## src/rtl/exec_seq_pkg.sv

```systemverilog
// rtl/exec_seq_pkg.sv - shared opcode, state, op-class and control-word types for exec_sequencer
// Purpose : common definitions imported by exec_op_decode and exec_sequencer.
// Ports   : none (package).
package exec_seq_pkg;

   // 5-bit opcodes, matching the ALU encoding
   localparam logic [4:0] OP_LD   = 5'b00000;
   localparam logic [4:0] OP_LDI  = 5'b00001;
   localparam logic [4:0] OP_ST   = 5'b00010;
   localparam logic [4:0] OP_ADD  = 5'b00011;
   localparam logic [4:0] OP_SUB  = 5'b00100;
   localparam logic [4:0] OP_AND  = 5'b00101;
   localparam logic [4:0] OP_OR   = 5'b00110;
   localparam logic [4:0] OP_SHR  = 5'b00111;
   localparam logic [4:0] OP_SHRA = 5'b01000;
   localparam logic [4:0] OP_SHL  = 5'b01001;
   localparam logic [4:0] OP_ROR  = 5'b01010;
   localparam logic [4:0] OP_ROL  = 5'b01011;
   localparam logic [4:0] OP_ADDI = 5'b01100;
   localparam logic [4:0] OP_ANDI = 5'b01101;
   localparam logic [4:0] OP_ORI  = 5'b01110;
   localparam logic [4:0] OP_MUL  = 5'b01111;
   localparam logic [4:0] OP_DIV  = 5'b10000;
   localparam logic [4:0] OP_NEG  = 5'b10001;
   localparam logic [4:0] OP_NOT  = 5'b10010;
   localparam logic [4:0] OP_BR   = 5'b10011;
   localparam logic [4:0] OP_JR   = 5'b10100;
   localparam logic [4:0] OP_JAL  = 5'b10101;
   localparam logic [4:0] OP_IN   = 5'b10110;
   localparam logic [4:0] OP_OUT  = 5'b10111;
   localparam logic [4:0] OP_MFHI = 5'b11000;
   localparam logic [4:0] OP_MFLO = 5'b11001;
   localparam logic [4:0] OP_NOP  = 5'b11010;
   localparam logic [4:0] OP_HALT = 5'b11011;

   typedef enum logic [2:0] {
      S_IDLE, S_RA, S_OP, S_WAIT, S_WB_LO, S_WB_HI, S_DONE
   } state_t;

   typedef enum logic [2:0] {
      BIN, IMM, UNARY, MULDIV, ILLEGAL
   } op_class_t;

   // Registered control word; every field is a Moore decode of the next state.
   typedef struct packed {
      logic       busy;
      logic       done;
      logic       illegal;
      logic       ra_out;
      logic       rb_out;
      logic       c_out;
      logic       y_in;
      logic       z_in;
      logic       zlow_out;
      logic       zhigh_out;
      logic       r_in;
      logic       lo_in;
      logic       hi_in;
      logic [4:0] alu_opcode;
   } ctrl_t;

endpackage

```

## src/rtl/exec_sequencer_if.sv

```systemverilog
// rtl/exec_sequencer_if.sv - start/opcode request and datapath control strobe bundle
// Purpose : groups the request handshake and all control outputs of exec_sequencer.
// Signals : start, opcode_in (request); busy, done, illegal, alu_opcode, bus gates
//           RAout/RBout/Cout/Zlowout/Zhighout, register loads Yin/Zin/Rin/LOin/HIin,
//           perf_ops (completed-op count).
// Modports: slave  - the sequencer (drives control, receives request)
//           master - the requester/observer (drives request, receives control)
interface exec_sequencer_if;
   logic        start;
   logic [4:0]  opcode_in;
   logic        busy;
   logic        done;
   logic        illegal;
   logic [4:0]  alu_opcode;
   logic        RAout;
   logic        RBout;
   logic        Cout;
   logic        Yin;
   logic        Zin;
   logic        Zlowout;
   logic        Zhighout;
   logic        Rin;
   logic        LOin;
   logic        HIin;
   logic [31:0] perf_ops;

   modport slave (
      input  start, opcode_in,
      output busy, done, illegal, alu_opcode,
      output RAout, RBout, Cout, Yin, Zin, Zlowout, Zhighout, Rin, LOin, HIin,
      output perf_ops
   );

   modport master (
      output start, opcode_in,
      input  busy, done, illegal, alu_opcode,
      input  RAout, RBout, Cout, Yin, Zin, Zlowout, Zhighout, Rin, LOin, HIin,
      input  perf_ops
   );
endinterface

```

## src/rtl/exec_op_decode.sv

```systemverilog
// rtl/exec_op_decode.sv - combinational opcode to op-class mapping
// Purpose : classifies a 5-bit opcode into BIN/IMM/UNARY/MULDIV/ILLEGAL.
// Ports   : opcode (in, 5) - opcode to classify
//           op_class (out)  - resulting class
module exec_op_decode
   import exec_seq_pkg::*;
(
   input  logic [4:0] opcode,
   output op_class_t  op_class
);

   always_comb begin
      op_class = ILLEGAL;
      case (opcode)
         OP_ADD, OP_SUB, OP_AND, OP_OR, OP_SHR,
         OP_SHRA, OP_SHL, OP_ROR, OP_ROL:       op_class = BIN;
         OP_ADDI, OP_ANDI, OP_ORI:              op_class = IMM;
         OP_NEG, OP_NOT:                        op_class = UNARY;
         OP_MUL, OP_DIV:                        op_class = MULDIV;
         default:                               op_class = ILLEGAL;
      endcase
   end

endmodule

```

## src/rtl/exec_sequencer.sv

```systemverilog
// rtl/exec_sequencer.sv - multi-cycle execute-phase controller for the ALU and Y/Z registers
// Purpose : accepts one ALU-class op per start, sequences operand transfers, ALU op,
//           Z load and write-back (Rd, or LO/HI for mul/div), then pulses done.
// Ports   : clk - rising-edge clock
//           clr - asynchronous active-low reset
//           bus - exec_sequencer_if.slave (request in, registered control strobes out)
// Params  : MULDIV_LAT - extra S_WAIT hold cycles for mul/div (0..15)
//           CNT_W      - wait counter width, 2**CNT_W > MULDIV_LAT
// Config  : EXEC_SEQ_PERF_CNT_EN - when defined, perf_ops counts legal completed ops;
//           otherwise perf_ops is constant zero.
module exec_sequencer
   import exec_seq_pkg::*;
#(
   parameter int MULDIV_LAT = 2,
   parameter int CNT_W      = 4
) (
   input  logic               clk,
   input  logic               clr,
   exec_sequencer_if.slave    bus
);

   localparam bit               HAS_WAIT  = (MULDIV_LAT > 0);
   localparam logic [CNT_W-1:0] WAIT_INIT = CNT_W'(HAS_WAIT ? MULDIV_LAT - 1 : 0);

   state_t           state_q, state_d;
   logic [4:0]       op_q, op_d;
   logic [CNT_W-1:0] cnt_q, cnt_d;
   ctrl_t            ctrl_q, ctrl_d;
   op_class_t        cls_d;
   logic             accept;
   logic             src_phase;

   // The opcode is captured only on an accepted start, so later opcode_in changes are inert.
   assign accept = (state_q == S_IDLE) && bus.start;
   assign op_d   = accept ? bus.opcode_in : op_q;

   exec_op_decode u_decode (
      .opcode   (op_d),
      .op_class (cls_d)
   );

   always_comb begin
      state_d = state_q;
      cnt_d   = cnt_q;
      case (state_q)
         S_IDLE: begin
            if (bus.start) begin
               case (cls_d)
                  BIN, IMM, MULDIV: state_d = S_RA;
                  UNARY:            state_d = S_OP;
                  default:          state_d = S_DONE;
               endcase
            end
         end
         S_RA:    state_d = S_OP;
         S_OP: begin
            if (cls_d == MULDIV && HAS_WAIT) begin
               state_d = S_WAIT;
               cnt_d   = WAIT_INIT;
            end else begin
               state_d = S_WB_LO;
            end
         end
         S_WAIT: begin
            if (cnt_q == '0) state_d = S_WB_LO;
            else             cnt_d   = cnt_q - CNT_W'(1);
         end
         S_WB_LO: state_d = (cls_d == MULDIV) ? S_WB_HI : S_DONE;
         S_WB_HI: state_d = S_DONE;
         S_DONE:  state_d = S_IDLE;
         default: state_d = S_IDLE;
      endcase
   end

   // Outputs are decoded from the next state so the registered strobes line up with state_q.
   always_comb begin
      ctrl_d    = '0;
      src_phase = (state_d == S_OP) || (state_d == S_WAIT);

      ctrl_d.busy       = (state_d != S_IDLE);
      ctrl_d.done       = (state_d == S_DONE);
      ctrl_d.illegal    = (state_d == S_DONE) && (cls_d == ILLEGAL);
      ctrl_d.ra_out     = (state_d == S_RA);
      ctrl_d.y_in       = (state_d == S_RA);
      // Operand source stays asserted through S_WAIT so the ALU inputs are stable.
      ctrl_d.rb_out     = src_phase && (cls_d != IMM);
      ctrl_d.c_out      = src_phase && (cls_d == IMM);
      // Mul/div with latency loads Z at the end of S_WAIT instead of in S_OP.
      ctrl_d.z_in       = ((state_d == S_OP) && !(cls_d == MULDIV && HAS_WAIT)) ||
                          ((state_d == S_WAIT) && (cnt_d == '0));
      ctrl_d.zlow_out   = (state_d == S_WB_LO);
      ctrl_d.r_in       = (state_d == S_WB_LO) && (cls_d != MULDIV);
      ctrl_d.lo_in      = (state_d == S_WB_LO) && (cls_d == MULDIV);
      ctrl_d.zhigh_out  = (state_d == S_WB_HI);
      ctrl_d.hi_in      = (state_d == S_WB_HI);
      ctrl_d.alu_opcode = (state_d == S_IDLE) ? 5'd0 : op_d;
   end

   always_ff @(posedge clk or negedge clr) begin
      if (!clr) begin
         state_q <= S_IDLE;
         op_q    <= '0;
         cnt_q   <= '0;
         ctrl_q  <= '0;
      end else begin
         state_q <= state_d;
         op_q    <= op_d;
         cnt_q   <= cnt_d;
         ctrl_q  <= ctrl_d;
      end
   end

   assign bus.busy       = ctrl_q.busy;
   assign bus.done       = ctrl_q.done;
   assign bus.illegal    = ctrl_q.illegal;
   assign bus.alu_opcode = ctrl_q.alu_opcode;
   assign bus.RAout      = ctrl_q.ra_out;
   assign bus.RBout      = ctrl_q.rb_out;
   assign bus.Cout       = ctrl_q.c_out;
   assign bus.Yin        = ctrl_q.y_in;
   assign bus.Zin        = ctrl_q.z_in;
   assign bus.Zlowout    = ctrl_q.zlow_out;
   assign bus.Zhighout   = ctrl_q.zhigh_out;
   assign bus.Rin        = ctrl_q.r_in;
   assign bus.LOin       = ctrl_q.lo_in;
   assign bus.HIin       = ctrl_q.hi_in;

`ifdef EXEC_SEQ_PERF_CNT_EN
   logic [31:0] perf_q, perf_d;

   // Counts while leaving S_DONE, so the new total is visible the cycle after done.
   assign perf_d = (ctrl_q.done && !ctrl_q.illegal) ? perf_q + 32'd1 : perf_q;

   always_ff @(posedge clk or negedge clr) begin
      if (!clr) perf_q <= '0;
      else      perf_q <= perf_d;
   end

   assign bus.perf_ops = perf_q;
`else
   assign bus.perf_ops = 32'd0;
`endif

endmodule
```

## src/flat_wrapper.sv

```systemverilog
// flat-port wrapper written by rule: the top's interface ports become plain ports
module exec_sequencer_flat import exec_seq_pkg::*;
#(
   parameter int MULDIV_LAT = 2,
   parameter int CNT_W      = 4
)
  (clk, clr, bus_start, bus_opcode_in, bus_busy, bus_done, bus_illegal, bus_alu_opcode, bus_RAout, bus_RBout, bus_Cout, bus_Yin, bus_Zin, bus_Zlowout, bus_Zhighout, bus_Rin, bus_LOin, bus_HIin, bus_perf_ops);
  exec_sequencer_if bus_i ();
  input  logic clk;
  input  logic clr;
  input wire logic [$bits(bus_i.start)-1:0] bus_start;
  input wire logic [$bits(bus_i.opcode_in)-1:0] bus_opcode_in;
  output wire logic [$bits(bus_i.busy)-1:0] bus_busy;
  output wire logic [$bits(bus_i.done)-1:0] bus_done;
  output wire logic [$bits(bus_i.illegal)-1:0] bus_illegal;
  output wire logic [$bits(bus_i.alu_opcode)-1:0] bus_alu_opcode;
  output wire logic [$bits(bus_i.RAout)-1:0] bus_RAout;
  output wire logic [$bits(bus_i.RBout)-1:0] bus_RBout;
  output wire logic [$bits(bus_i.Cout)-1:0] bus_Cout;
  output wire logic [$bits(bus_i.Yin)-1:0] bus_Yin;
  output wire logic [$bits(bus_i.Zin)-1:0] bus_Zin;
  output wire logic [$bits(bus_i.Zlowout)-1:0] bus_Zlowout;
  output wire logic [$bits(bus_i.Zhighout)-1:0] bus_Zhighout;
  output wire logic [$bits(bus_i.Rin)-1:0] bus_Rin;
  output wire logic [$bits(bus_i.LOin)-1:0] bus_LOin;
  output wire logic [$bits(bus_i.HIin)-1:0] bus_HIin;
  output wire logic [$bits(bus_i.perf_ops)-1:0] bus_perf_ops;
  assign bus_i.start = bus_start;
  assign bus_i.opcode_in = bus_opcode_in;
  assign bus_busy = bus_i.busy;
  assign bus_done = bus_i.done;
  assign bus_illegal = bus_i.illegal;
  assign bus_alu_opcode = bus_i.alu_opcode;
  assign bus_RAout = bus_i.RAout;
  assign bus_RBout = bus_i.RBout;
  assign bus_Cout = bus_i.Cout;
  assign bus_Yin = bus_i.Yin;
  assign bus_Zin = bus_i.Zin;
  assign bus_Zlowout = bus_i.Zlowout;
  assign bus_Zhighout = bus_i.Zhighout;
  assign bus_Rin = bus_i.Rin;
  assign bus_LOin = bus_i.LOin;
  assign bus_HIin = bus_i.HIin;
  assign bus_perf_ops = bus_i.perf_ops;
  exec_sequencer #(.MULDIV_LAT(MULDIV_LAT), .CNT_W(CNT_W)) u_core (.clk(clk), .clr(clr), .bus(bus_i));
endmodule
```

## config.mk

```make
export PLATFORM = asap7
export DESIGN_NAME = exec_sequencer_flat
export DESIGN_NICKNAME = d
export VERILOG_FILES = /design/src/rtl/exec_seq_pkg.sv /design/src/rtl/exec_sequencer_if.sv /design/src/rtl/exec_op_decode.sv /design/src/rtl/exec_sequencer.sv /design/src/flat_wrapper.sv
export SDC_FILE = /design/constraint.sdc
export NUM_CORES = 1
export LEC_CHECK = 0
export BUFFER_PORTS_ARGS = -buffer_cell BUFx2_ASAP7_75t_R
export CORE_UTILIZATION = 53
export CORNER = BC
export DETAILED_ROUTE_END_ITERATION = 7
export GPL_TIMING_DRIVEN = 0
export PLACE_DENSITY = 0.79
export SETUP_SLACK_MARGIN = 15.0
export SYNTH_ARGS = -nofsm -noshare
export SYNTH_HDL_FRONTEND = slang
export SYNTH_SLANG_ARGS = --single-unit
```

## constraint.sdc

```tcl
# times in ps, capacitances in fF
create_clock -name clk -period 302 [get_ports clk]
set_clock_uncertainty 10 [all_clocks]
set_input_delay 45.3 -clock clk [delete_from_list [all_inputs] [get_ports clk]]
set_output_delay 45.3 -clock clk [all_outputs]
set_load 0.5 [all_outputs]
```

==> implementation parameters, run 1 <==
Parameter                              Value

Power
  Max VDD drop ... 5.22 mV
  Reported leakage power ... 15.7 nW
  Total chip power ... 755 uW
  Power density relative to cell area ... 24200 mW/mm2

GRT
  Largest net degree at the start of global routing ... 29
  Via count of the first global-routing pass ... 1618
  Overflow left after global routing ... 0
  Global-route usage over all layers ... 6.85%
  Global-route wire length before repair ... 696 um

Floorplan
  Area of the core ... 45.9 um2
  Io pins ... 58
  Initial Utilization ... 54.5%
  Chip width ... 8.87 um
  Standard-cell rows ... 25
  Die area ... 78.7 um2
  Die Height ... 8.87 um

Flow run
  Number of violations of the max-capacitance limit ... 0

Critical path
  Launching point of the worst reg2reg path ... u_core.state_q[2]
  Setup slack on the worst flop-to-flop path ... 26 ps
  Element type at the critical path start ... flop
  Endpoint of the most critical register-to-register path ... u_core.bus.alu_opcode[0]
  Startpoint-to-endpoint class of the critical path ... reg -> reg
  Setup crit start ... u_core.state_q[2]
  Maximum fanout along the worst path ... 10
  Endpoint class of the critical path ... flop
  Slowest stage cell on the critical path ... DFFASRHQNx1
  Data arrival time of the critical path ... 303 ps
  Required time of the worst setup path ... 329 ps
  Largest delay contributor family on the critical path ... simple AND/OR/NAND/NOR gates
  Count of cell instances traversed by the critical path ... 9
  Worst setup endpoint ... u_core.bus.alu_opcode[0]
  Delay of the slowest cell on the worst path ... 64 ps
  Series of cell instances along the critical path ... AND4x2 > BUFx6f > AND2x2 > AO221x2 > AND2x4 > AOI21x1 > INVx3 > OR4x2 > OA21x2
  Bufs and invs on worst path ... 2
  Count of cells along the worst register-to-register path ... 9

Routing
  Detailed Routing Iterations Pass 1 ... 4
  Post-route DRC violation count ... 0
  Routed M3 length ... 207 um
  DRT M2 WL ... 140 um
  Via count ... 1756
  Vias/cell ... 5.35
  Routed wire length on M4 ... 49 um
  Detailed router's first-iteration violation count ... 48
  Final wirelength ... 422 um
  Post-DRT Antenna Nets ... 0
  Average wire per standard cell ... 1.29 um

CTS
  Quantity of gates resized following cts ... 0
  Number of CTS-inserted buffers ... 3
  Bufs on Longest Clock Path ... 2
  H-tree Lvls ... 1
  Post CTS Setup Buffer Count ... 0
  CTS sink cnt ... 28
  Clock transition at the registers of the reported paths ... 34 ps
  Worst skew pair latency ... 38 ps
  Hold-fix buffer count after cts ... 0
  Root Driver ... BUFx2
  Clock tree from TritonCTS ... built

Layout
  Net count of the finished layout ... 287
  Layout filler cell count ... 283
  Final design area excluding fillers ... 31.2 um2
  Count of antenna diodes in the layout ... 0
  Layout Area Growth over Synthesis ... 24.8%
  Fraction of layout instances using a drive strength above 1 ... 38.5%

Timing
  Maximum operating frequency ... 3.62 GHz
  Hold Violations, Final ... 0
  Shortest clock period the worst path allows after layout ... 276 ps
  Setup repair after global routing missed its margin ... false
  Setup TNS Final ... 0 ps
  Max Slew Vio Count ... 0
  Final setup violation count ... 0
  Slew @ Worst Pin ... 105 ps
  Share of the cycle needed by the critical path after routing ... 91.4%
  Slew headroom ... 67.0%

Logic synthesis
  Area share of the leading cell type in the synthesized netlist ... 42.4%
  Post-synthesis sequential element count ... 28
  Largest cells by area after synthesis ... DFFASRHQNx1, BUFx2, INVx1
  Cell count after synthesis ... 191
  Proportion of synthesized chip area in sequential cells ... 42.4%
  Mapped cell area ... 25.0 um2
  Mean instance size in the synthesized netlist ... 0.131 um2
  Distinct cell type count of the synthesized netlist ... 34
  Cell taking the most area after synthesis ... DFFASRHQNx1
  Yosys Warn Count ... 1

Placement
  Final HPWL DP ... 339 um
  Count of buffers from port buffering ... 25
  Routability cong. ... 0.503
  Post-placement cell area ... 30.8 um2

Hold path
  Class of the most critical hold timing path ... in -> async

Status
  Result of the run ... finished clean
==> worst min-delay path by stage <==
stage / end / from / cells after the start
6_report: u_core.bus.alu_opcode[1] / clr / 1
5_1_grt: u_core.bus.alu_opcode[1] / clr / 1
3_5_place_dp: u_core.cnt_q[3] / u_core.cnt_q[3] / 1
3_3_place_gp: u_core.cnt_q[3] / u_core.cnt_q[3] / 1
4_1_cts: u_core.bus.alu_opcode[0] / clr / 1
2_1_floorplan: u_core.bus.Cout / clr / 0
==> registers in the layout, summed over array words and instances (netlist names), 3 cells and up <==
signal / cells
u_core.state_q: 3
u_core.bus.alu_opcode: 5
u_core.cnt_q: 4
u_core.op_q: 5
==> where the power goes <==
| group | total (mW) | leakage (nW) | switching [mW] | internal (mW) |
|---|---|---|---|---|
| registers | 0.263 | 3.19 | 0.0451 | 0.217 |
| clock network | 0.0693 | 0.283 | 0.0407 | 0.0286 |
| logic | 0.423 | 12.2 | 0.204 | 0.219 |
| total | 0.755 | 15.7 | 0.290 | 0.465 |
==> layout make-up <==
cell class,instances,area [um2],share of cell area (%)
clock buffer,4,0.394,1.26
sequential,28,10.6,34.0
tie,60,2.62,8.40
buffer,41,3.21,10.3
timing repair buffer,25,1.82,5.84
inverter,29,1.30,4.15
multi-input combinational,91,9.81,31.4
tap,50,1.46,4.67
==> per-stage QoR <==
| stage | worst slack (ps) | hold WS (ps) | instances | util, % |
|---|---|---|---|---|
| CTS | 28.2 | 5.80 | 328 | 68.0 |
| global route | 20.3 | 5.20 | 328 | 68.0 |
| detailed placement | 31.5 | 31.0 | 324 | 67.1 |
| finish | 25.8 | 1.09 | 328 | 68.0 |
| global placement | 33.1 | 30.4 | 324 | 67.1 |
| floorplan | 49.0 | 18.4 | 249 | - |
==> synth_stat cells, drive strengths merged <==
| library cell | instances |
|---|---|
| AND2 | 12 |
| AND3 | 6 |
| AND4 | 6 |
| AO21 | 4 |
| AO221 | 4 |
| AO32 | 1 |
| AOI21 | 3 |
| AOI211 | 2 |
| AOI22 | 1 |
| AOI221 | 2 |
| BUF | 41 |
| DFFASRHQN | 28 |
| INV | 29 |
| NAND2 | 12 |
| NAND3 | 2 |
| NOR2 | 5 |
| OA21 | 11 |
| OA211 | 4 |
| OAI21 | 1 |
| OR2 | 3 |
| OR3 | 5 |
| OR4 | 2 |
| OR5 | 3 |
| TIEHI | 1 |
| TIELO | 1 |
| XNOR2 | 1 |
| XOR2 | 1 |
==> cell families after synthesis <==
logic type | Yosys count | share of synthesized area, %
AOI/OAI and AO/OA | 33 | 16.1
xor gates and xnor gates | 2 | 1.28
buffers and inverters | 70 | 18.0
and+or+nand+nor | 56 | 21.9
DFF | 28 | 42.4
other | 2 | 0.350
==> placed cells by master, fill, tap and decap left out, drive strengths merged, types with 5 or more instances in the layout <==
| master | netlist | final |
|---|---|---|
| INV | 29 | 29 |
| TIELO | 1 | 32 |
| DFFASRHQN | 28 | 28 |
| TIEHI | 1 | 28 |
| NOR2 | 5 | 5 |
| BUF | 41 | 70 |
| OA21 | 11 | 11 |
| AND2 | 12 | 12 |
| AND3 | 6 | 6 |
| AND4 | 6 | 6 |
| OR3 | 5 | 5 |
| NAND2 | 12 | 12 |
==> routing by layer <==
layer  share of wire (%)  global-route usage, %
M7                     0                      0
M6                     0                      0
M5                   5.9                   2.66
M4                    12                   2.70
M3                    49                   14.6
M2                    33                   13.4
(Power assumes the default switching activity.)
==> inputs of run 2 (changes only) <==
Settings changed: CORE_UTILIZATION 53 to 52, PLACE_DENSITY 0.79 to 0.78, SYNTH_HIERARCHICAL set to 1, SYNTH_MINIMUM_KEEP_SIZE set to 0.
==> implementation parameters, run 2 <==
Parameter                              Value

Status
  Result of the run ... finished with violations
  Failing checks ... negative setup slack

Critical path
  Startpoint-to-endpoint class of the critical path ... reg -> reg
  Slowest stage cell on the critical path ... DFFASRHQNx1
  Endpoint of the most critical register-to-register path ... u_core/bus.Cout
  Element type at the critical path start ... flop
  Worst setup endpoint ... u_core/bus.Cout
  Setup crit start ... u_core/state_q[1]
  Count of cells along the worst register-to-register path ... 15 (+6)
  Required time of the worst setup path ... 320 ps (-9 ps)
  Series of cell instances along the critical path ... BUFx6f > AND3x4 > NAND2x2 > BUFx6f > NAND2x1 > OA21x2 > NAND2x1 > AND2x2 > XNOR2x1 > INVx2 > OA211x2 > NOR2x1 > AO211x2 > BUFx6f > AND5x1
  Data arrival time of the critical path ... 343 ps (+40 ps)
  Bufs and invs on worst path ... 4 (+2)
  Count of cell instances traversed by the critical path ... 15 (+6)
  Setup slack on the worst flop-to-flop path ... -23 ps (-49 ps)
  Delay of the slowest cell on the worst path ... 48 ps (-16 ps)
  Most Frequent Cell on Critical Path ... BUFx6f
  Maximum fanout along the worst path ... 5 (-5)
  Launching point of the worst reg2reg path ... u_core/state_q[1]
  Endpoint class of the critical path ... flop
  Largest delay contributor family on the critical path ... simple AND/OR/NAND/NOR gates

Power
  Reported leakage power ... 17.6 nW (+12%)
  Part of the total power dissipated in combinational logic ... 66.5% (+10 points)
  Switching power share of the total ... 38.6% (+0.16 points)
  Total chip power ... 822 uW (+8.9%)
  Cell-internal power ... 505 uW (+8.6%)
  Switching component of the power ... 317 uW (+9.3%)
  Sequential power share ... 26.4% (-8.4 points)
  Max VDD drop ... 6.13 mV (+18%)
  Power density relative to cell area ... 25400 mW/mm2 (+5.2%)
  Clock network fraction of design power ... 7.1% (-2.1 points)

Routing
  Detailed Routing Iterations Pass 1 ... 2 (-2)
  Final wirelength ... 417 um (-1.2%)
  Average wire per standard cell ... 1.24 um (-3.5%)
  Via count ... 1733 (-1.3%)
  Post-DRT Antenna Nets ... 0 (unchanged)
  Vias/cell ... 5.16 (-3.7%)
  Post-route DRC violation count ... 0 (unchanged)
  Detailed router's first-iteration violation count ... 43 (-10%)

Logic synthesis
  Post-synthesis sequential element count ... 28 (unchanged)
  Mean instance size in the synthesized netlist ... 0.131 um2 (+0.24%)
  Ys async rst share ... 100% (unchanged)
  Largest cells by area after synthesis ... DFFASRHQNx1, BUFx2, NAND2x1
  Area share of the leading cell type in the synthesized netlist ... 45.4% (+3.0 points)
  Mapped cell area ... 23.4 um2 (-6.6%)
  Adder-Cell Fraction of Synth Area ... 0% (unchanged)
  Yosys Warn Count ... 34 (+33)
  Simple-gate area share of the yosys netlist ... 21.9% (+0.043 points)
  Top FF cell, synth ... DFFASRHQNx1
  Cell count after synthesis ... 178 (-6.8%)
  Proportion of synthesized chip area in sequential cells ... 45.4% (+3.0 points)
  Distinct cell type count of the synthesized netlist ... 34 (unchanged)
  Most repeated cell in the gate-level netlist after synthesis ... BUFx2
  Commonest cells in the netlist ... BUFx2, DFFASRHQNx1, INVx1
  Xor and xnor area share after synthesis ... 0.749% (-0.53 points)
  Cell taking the most area after synthesis ... DFFASRHQNx1
  Complex-gate fraction of the synthesized area ... 13.0% (-3.1 points)
  Dominant combinational cell family by area after synthesis ... simple AND/OR/NAND/NOR gates

CTS
  Hold-fix buffer count after cts ... 0 (unchanged)
  Number of CTS-inserted buffers ... 3 (unchanged)
  H-tree Lvls ... 1 (unchanged)
  Worst skew pair latency ... 40 ps (+2 ps)
  Clock tree from TritonCTS ... built
  Bufs on Longest Clock Path ... 2 (unchanged)
  CTS sink cnt ... 28 (unchanged)
  Clock transition at the registers of the reported paths ... 38 ps (+4 ps)
  Root Driver ... BUFx2

Hold path
  Class of the most critical hold timing path ... in -> async

Layout
  Share of the core filled with cells ... 75.1% (+7.1 points)
  Layout filler cell count ... 235 (-17%)
  Count of antenna diodes in the layout ... 0 (unchanged)
  Most frequent standard cell in the layout excluding fill and tap cells ... BUFx2
  Fraction of layout instances using a drive strength above 1 ... 46.9% (+8.4 points)
  Layout Area Growth over Synthesis ... 38.3%
  Net count of the finished layout ... 297 (+3.5%)
  Commonest cells after routing, fill and taps aside ... BUFx2, TIELOx1, DFFASRHQNx1, TIEHIx1

Timing
  Maximum operating frequency ... 3.07 GHz (-15%)
  Max Slew Vio Count ... 0 (unchanged)
  Share of the cycle needed by the critical path after routing ... 108% (+16 points)
  Setup TNS Final ... -217 ps (-217 ps)
  Setup repair after global routing missed its margin ... true
  Hold Violations, Final ... 0 (unchanged)
  Final worst-path setup slack ... -23.4 ps (-49.3 ps)
  Slew @ Worst Pin ... 92.0 ps (-13.5 ps)
  Final setup violation count ... 12 (+12)
  Shortest clock period the worst path allows after layout ... 325 ps (+49.3 ps)
  Slew headroom ... 71.3% (+4.2 points)

Floorplan
  Io pins ... 58 (unchanged)
  Die Height ... 8.70 um (-1.9%)
  Die area ... 75.8 um2 (-3.7%)
  Initial Utilization ... 54.3% (-0.17 points)
  Area of the core ... 43.0 um2 (-6.3%)
  Chip width ... 8.70 um (-1.9%)
  Standard-cell rows ... 24 (-4.0%)

Flow run
  Number of violations of the max-capacitance limit ... 0 (unchanged)

Placement
  Count of buffers from port buffering ... 25 (unchanged)
  Final HPWL DP ... 312 um (-7.9%)
  Routability cong. ... 0.490 (-2.6%)

GRT
  Overflow left after global routing ... 0 (unchanged)
  Largest net degree at the start of global routing ... 29 (unchanged)
  Global-route usage over all layers ... 7.11% (+0.26 points)
  Via count of the first global-routing pass ... 1618 (unchanged)
  Global-route wire length before repair ... 694 um (-0.29%)
[run 2: cell count changes after synthesis, sizes merged, moves of 3 or more]
cell	before	now
AND2	12	7
AND3	6	10
AO221	4	1
AND5	0	4
AND4	6	3
AOI21	3	0
[run 2: timing repair]
action | in CTS | in global routing
cloned | 1 | 0
pin swaps | 23 | 8
resized for setup | 6 | 1
setup buffers | 19 | 3
setup endpoints to repair | 20 | 17
[run 2: cell type report]
cell class / count / area [um2] / share of cell area (%)
well taps: 48 / 1.40 / 4.33
clock buffers: 3 / 0.219 / 0.677
flip-flops and latches: 28 / 10.6 / 32.8
tie cells: 60 / 2.62 / 8.12
plain buffers: 39 / 3.15 / 9.74
repair buffers: 48 / 4.07 / 12.6
clock inverters: 1 / 0.0729 / 0.226
multi-input cells: 82 / 8.81 / 27.2
inverters: 27 / 1.37 / 4.24
[run 2: through the flow]
stage | setup WS [ps] | cells | hold WS, ps | area, um2
6_report | -23.4 | 336 | 1.52 | 32.3
5_1_grt | -32.4 | 336 | 4.81 | 32.3
4_1_cts | -23.8 | 333 | 5.32 | 32.0
3_5_place_dp | -43.2 | 309 | 38.6 | 29.5
3_3_place_gp | -41.9 | 309 | 38.3 | 29.5
2_1_floorplan | -24.7 | 236 | 18.4 | 26.3
[run 2: cells by family after synthesis]
family / count (synthesis)
AND/OR/NAND/NOR: 55
buffers and inverters: 66
other: 2
XOR/XNOR: 1
flip-flops: 28
AO/OA/AOI/OAI: 26
[run 2: per-layer routing]
| layer | up-vias | GRT usage [%] | wire length (um) |
|---|---|---|---|
| M4 | 30 | 2.16 | 50 |
| M5 | 0 | 2.71 | 20 |
| M7 | - | 0 | 0 |
| M2 | 870 | 15.4 | 149 |
| M6 | 0 | 0 | 0 |
| M3 | 128 | 14.4 | 197 |
| M1 | 705 | - | - |
[run 2: worst min-delay path by stage]
stage              startpoint               to  slack, ps  cells past startpoint
2_1_floorplan             clr  u_core/bus.Cout         18                      0
3_3_place_gp   u_core/op_q[2]   u_core/op_q[2]         38                      2
3_5_place_dp   u_core/op_q[2]   u_core/op_q[2]         39                      2
4_1_cts                   clr   u_core/op_q[3]          5                      1
5_1_grt                   clr   u_core/op_q[2]          5                      1
6_report                  clr   u_core/op_q[3]          2                      1
[run 2: power groups by stage]
stage / clock, mW / sequential, mW / combinational [mW]
global route: 0.0628 / 0.219 / 0.570
CTS: 0.0594 / 0.217 / 0.528
finish: 0.0587 / 0.217 / 0.546
floorplan: 0 / 0.221 / 0.375
global placement: 0 / 0.223 / 0.435
detailed placement: 0 / 0.223 / 0.438
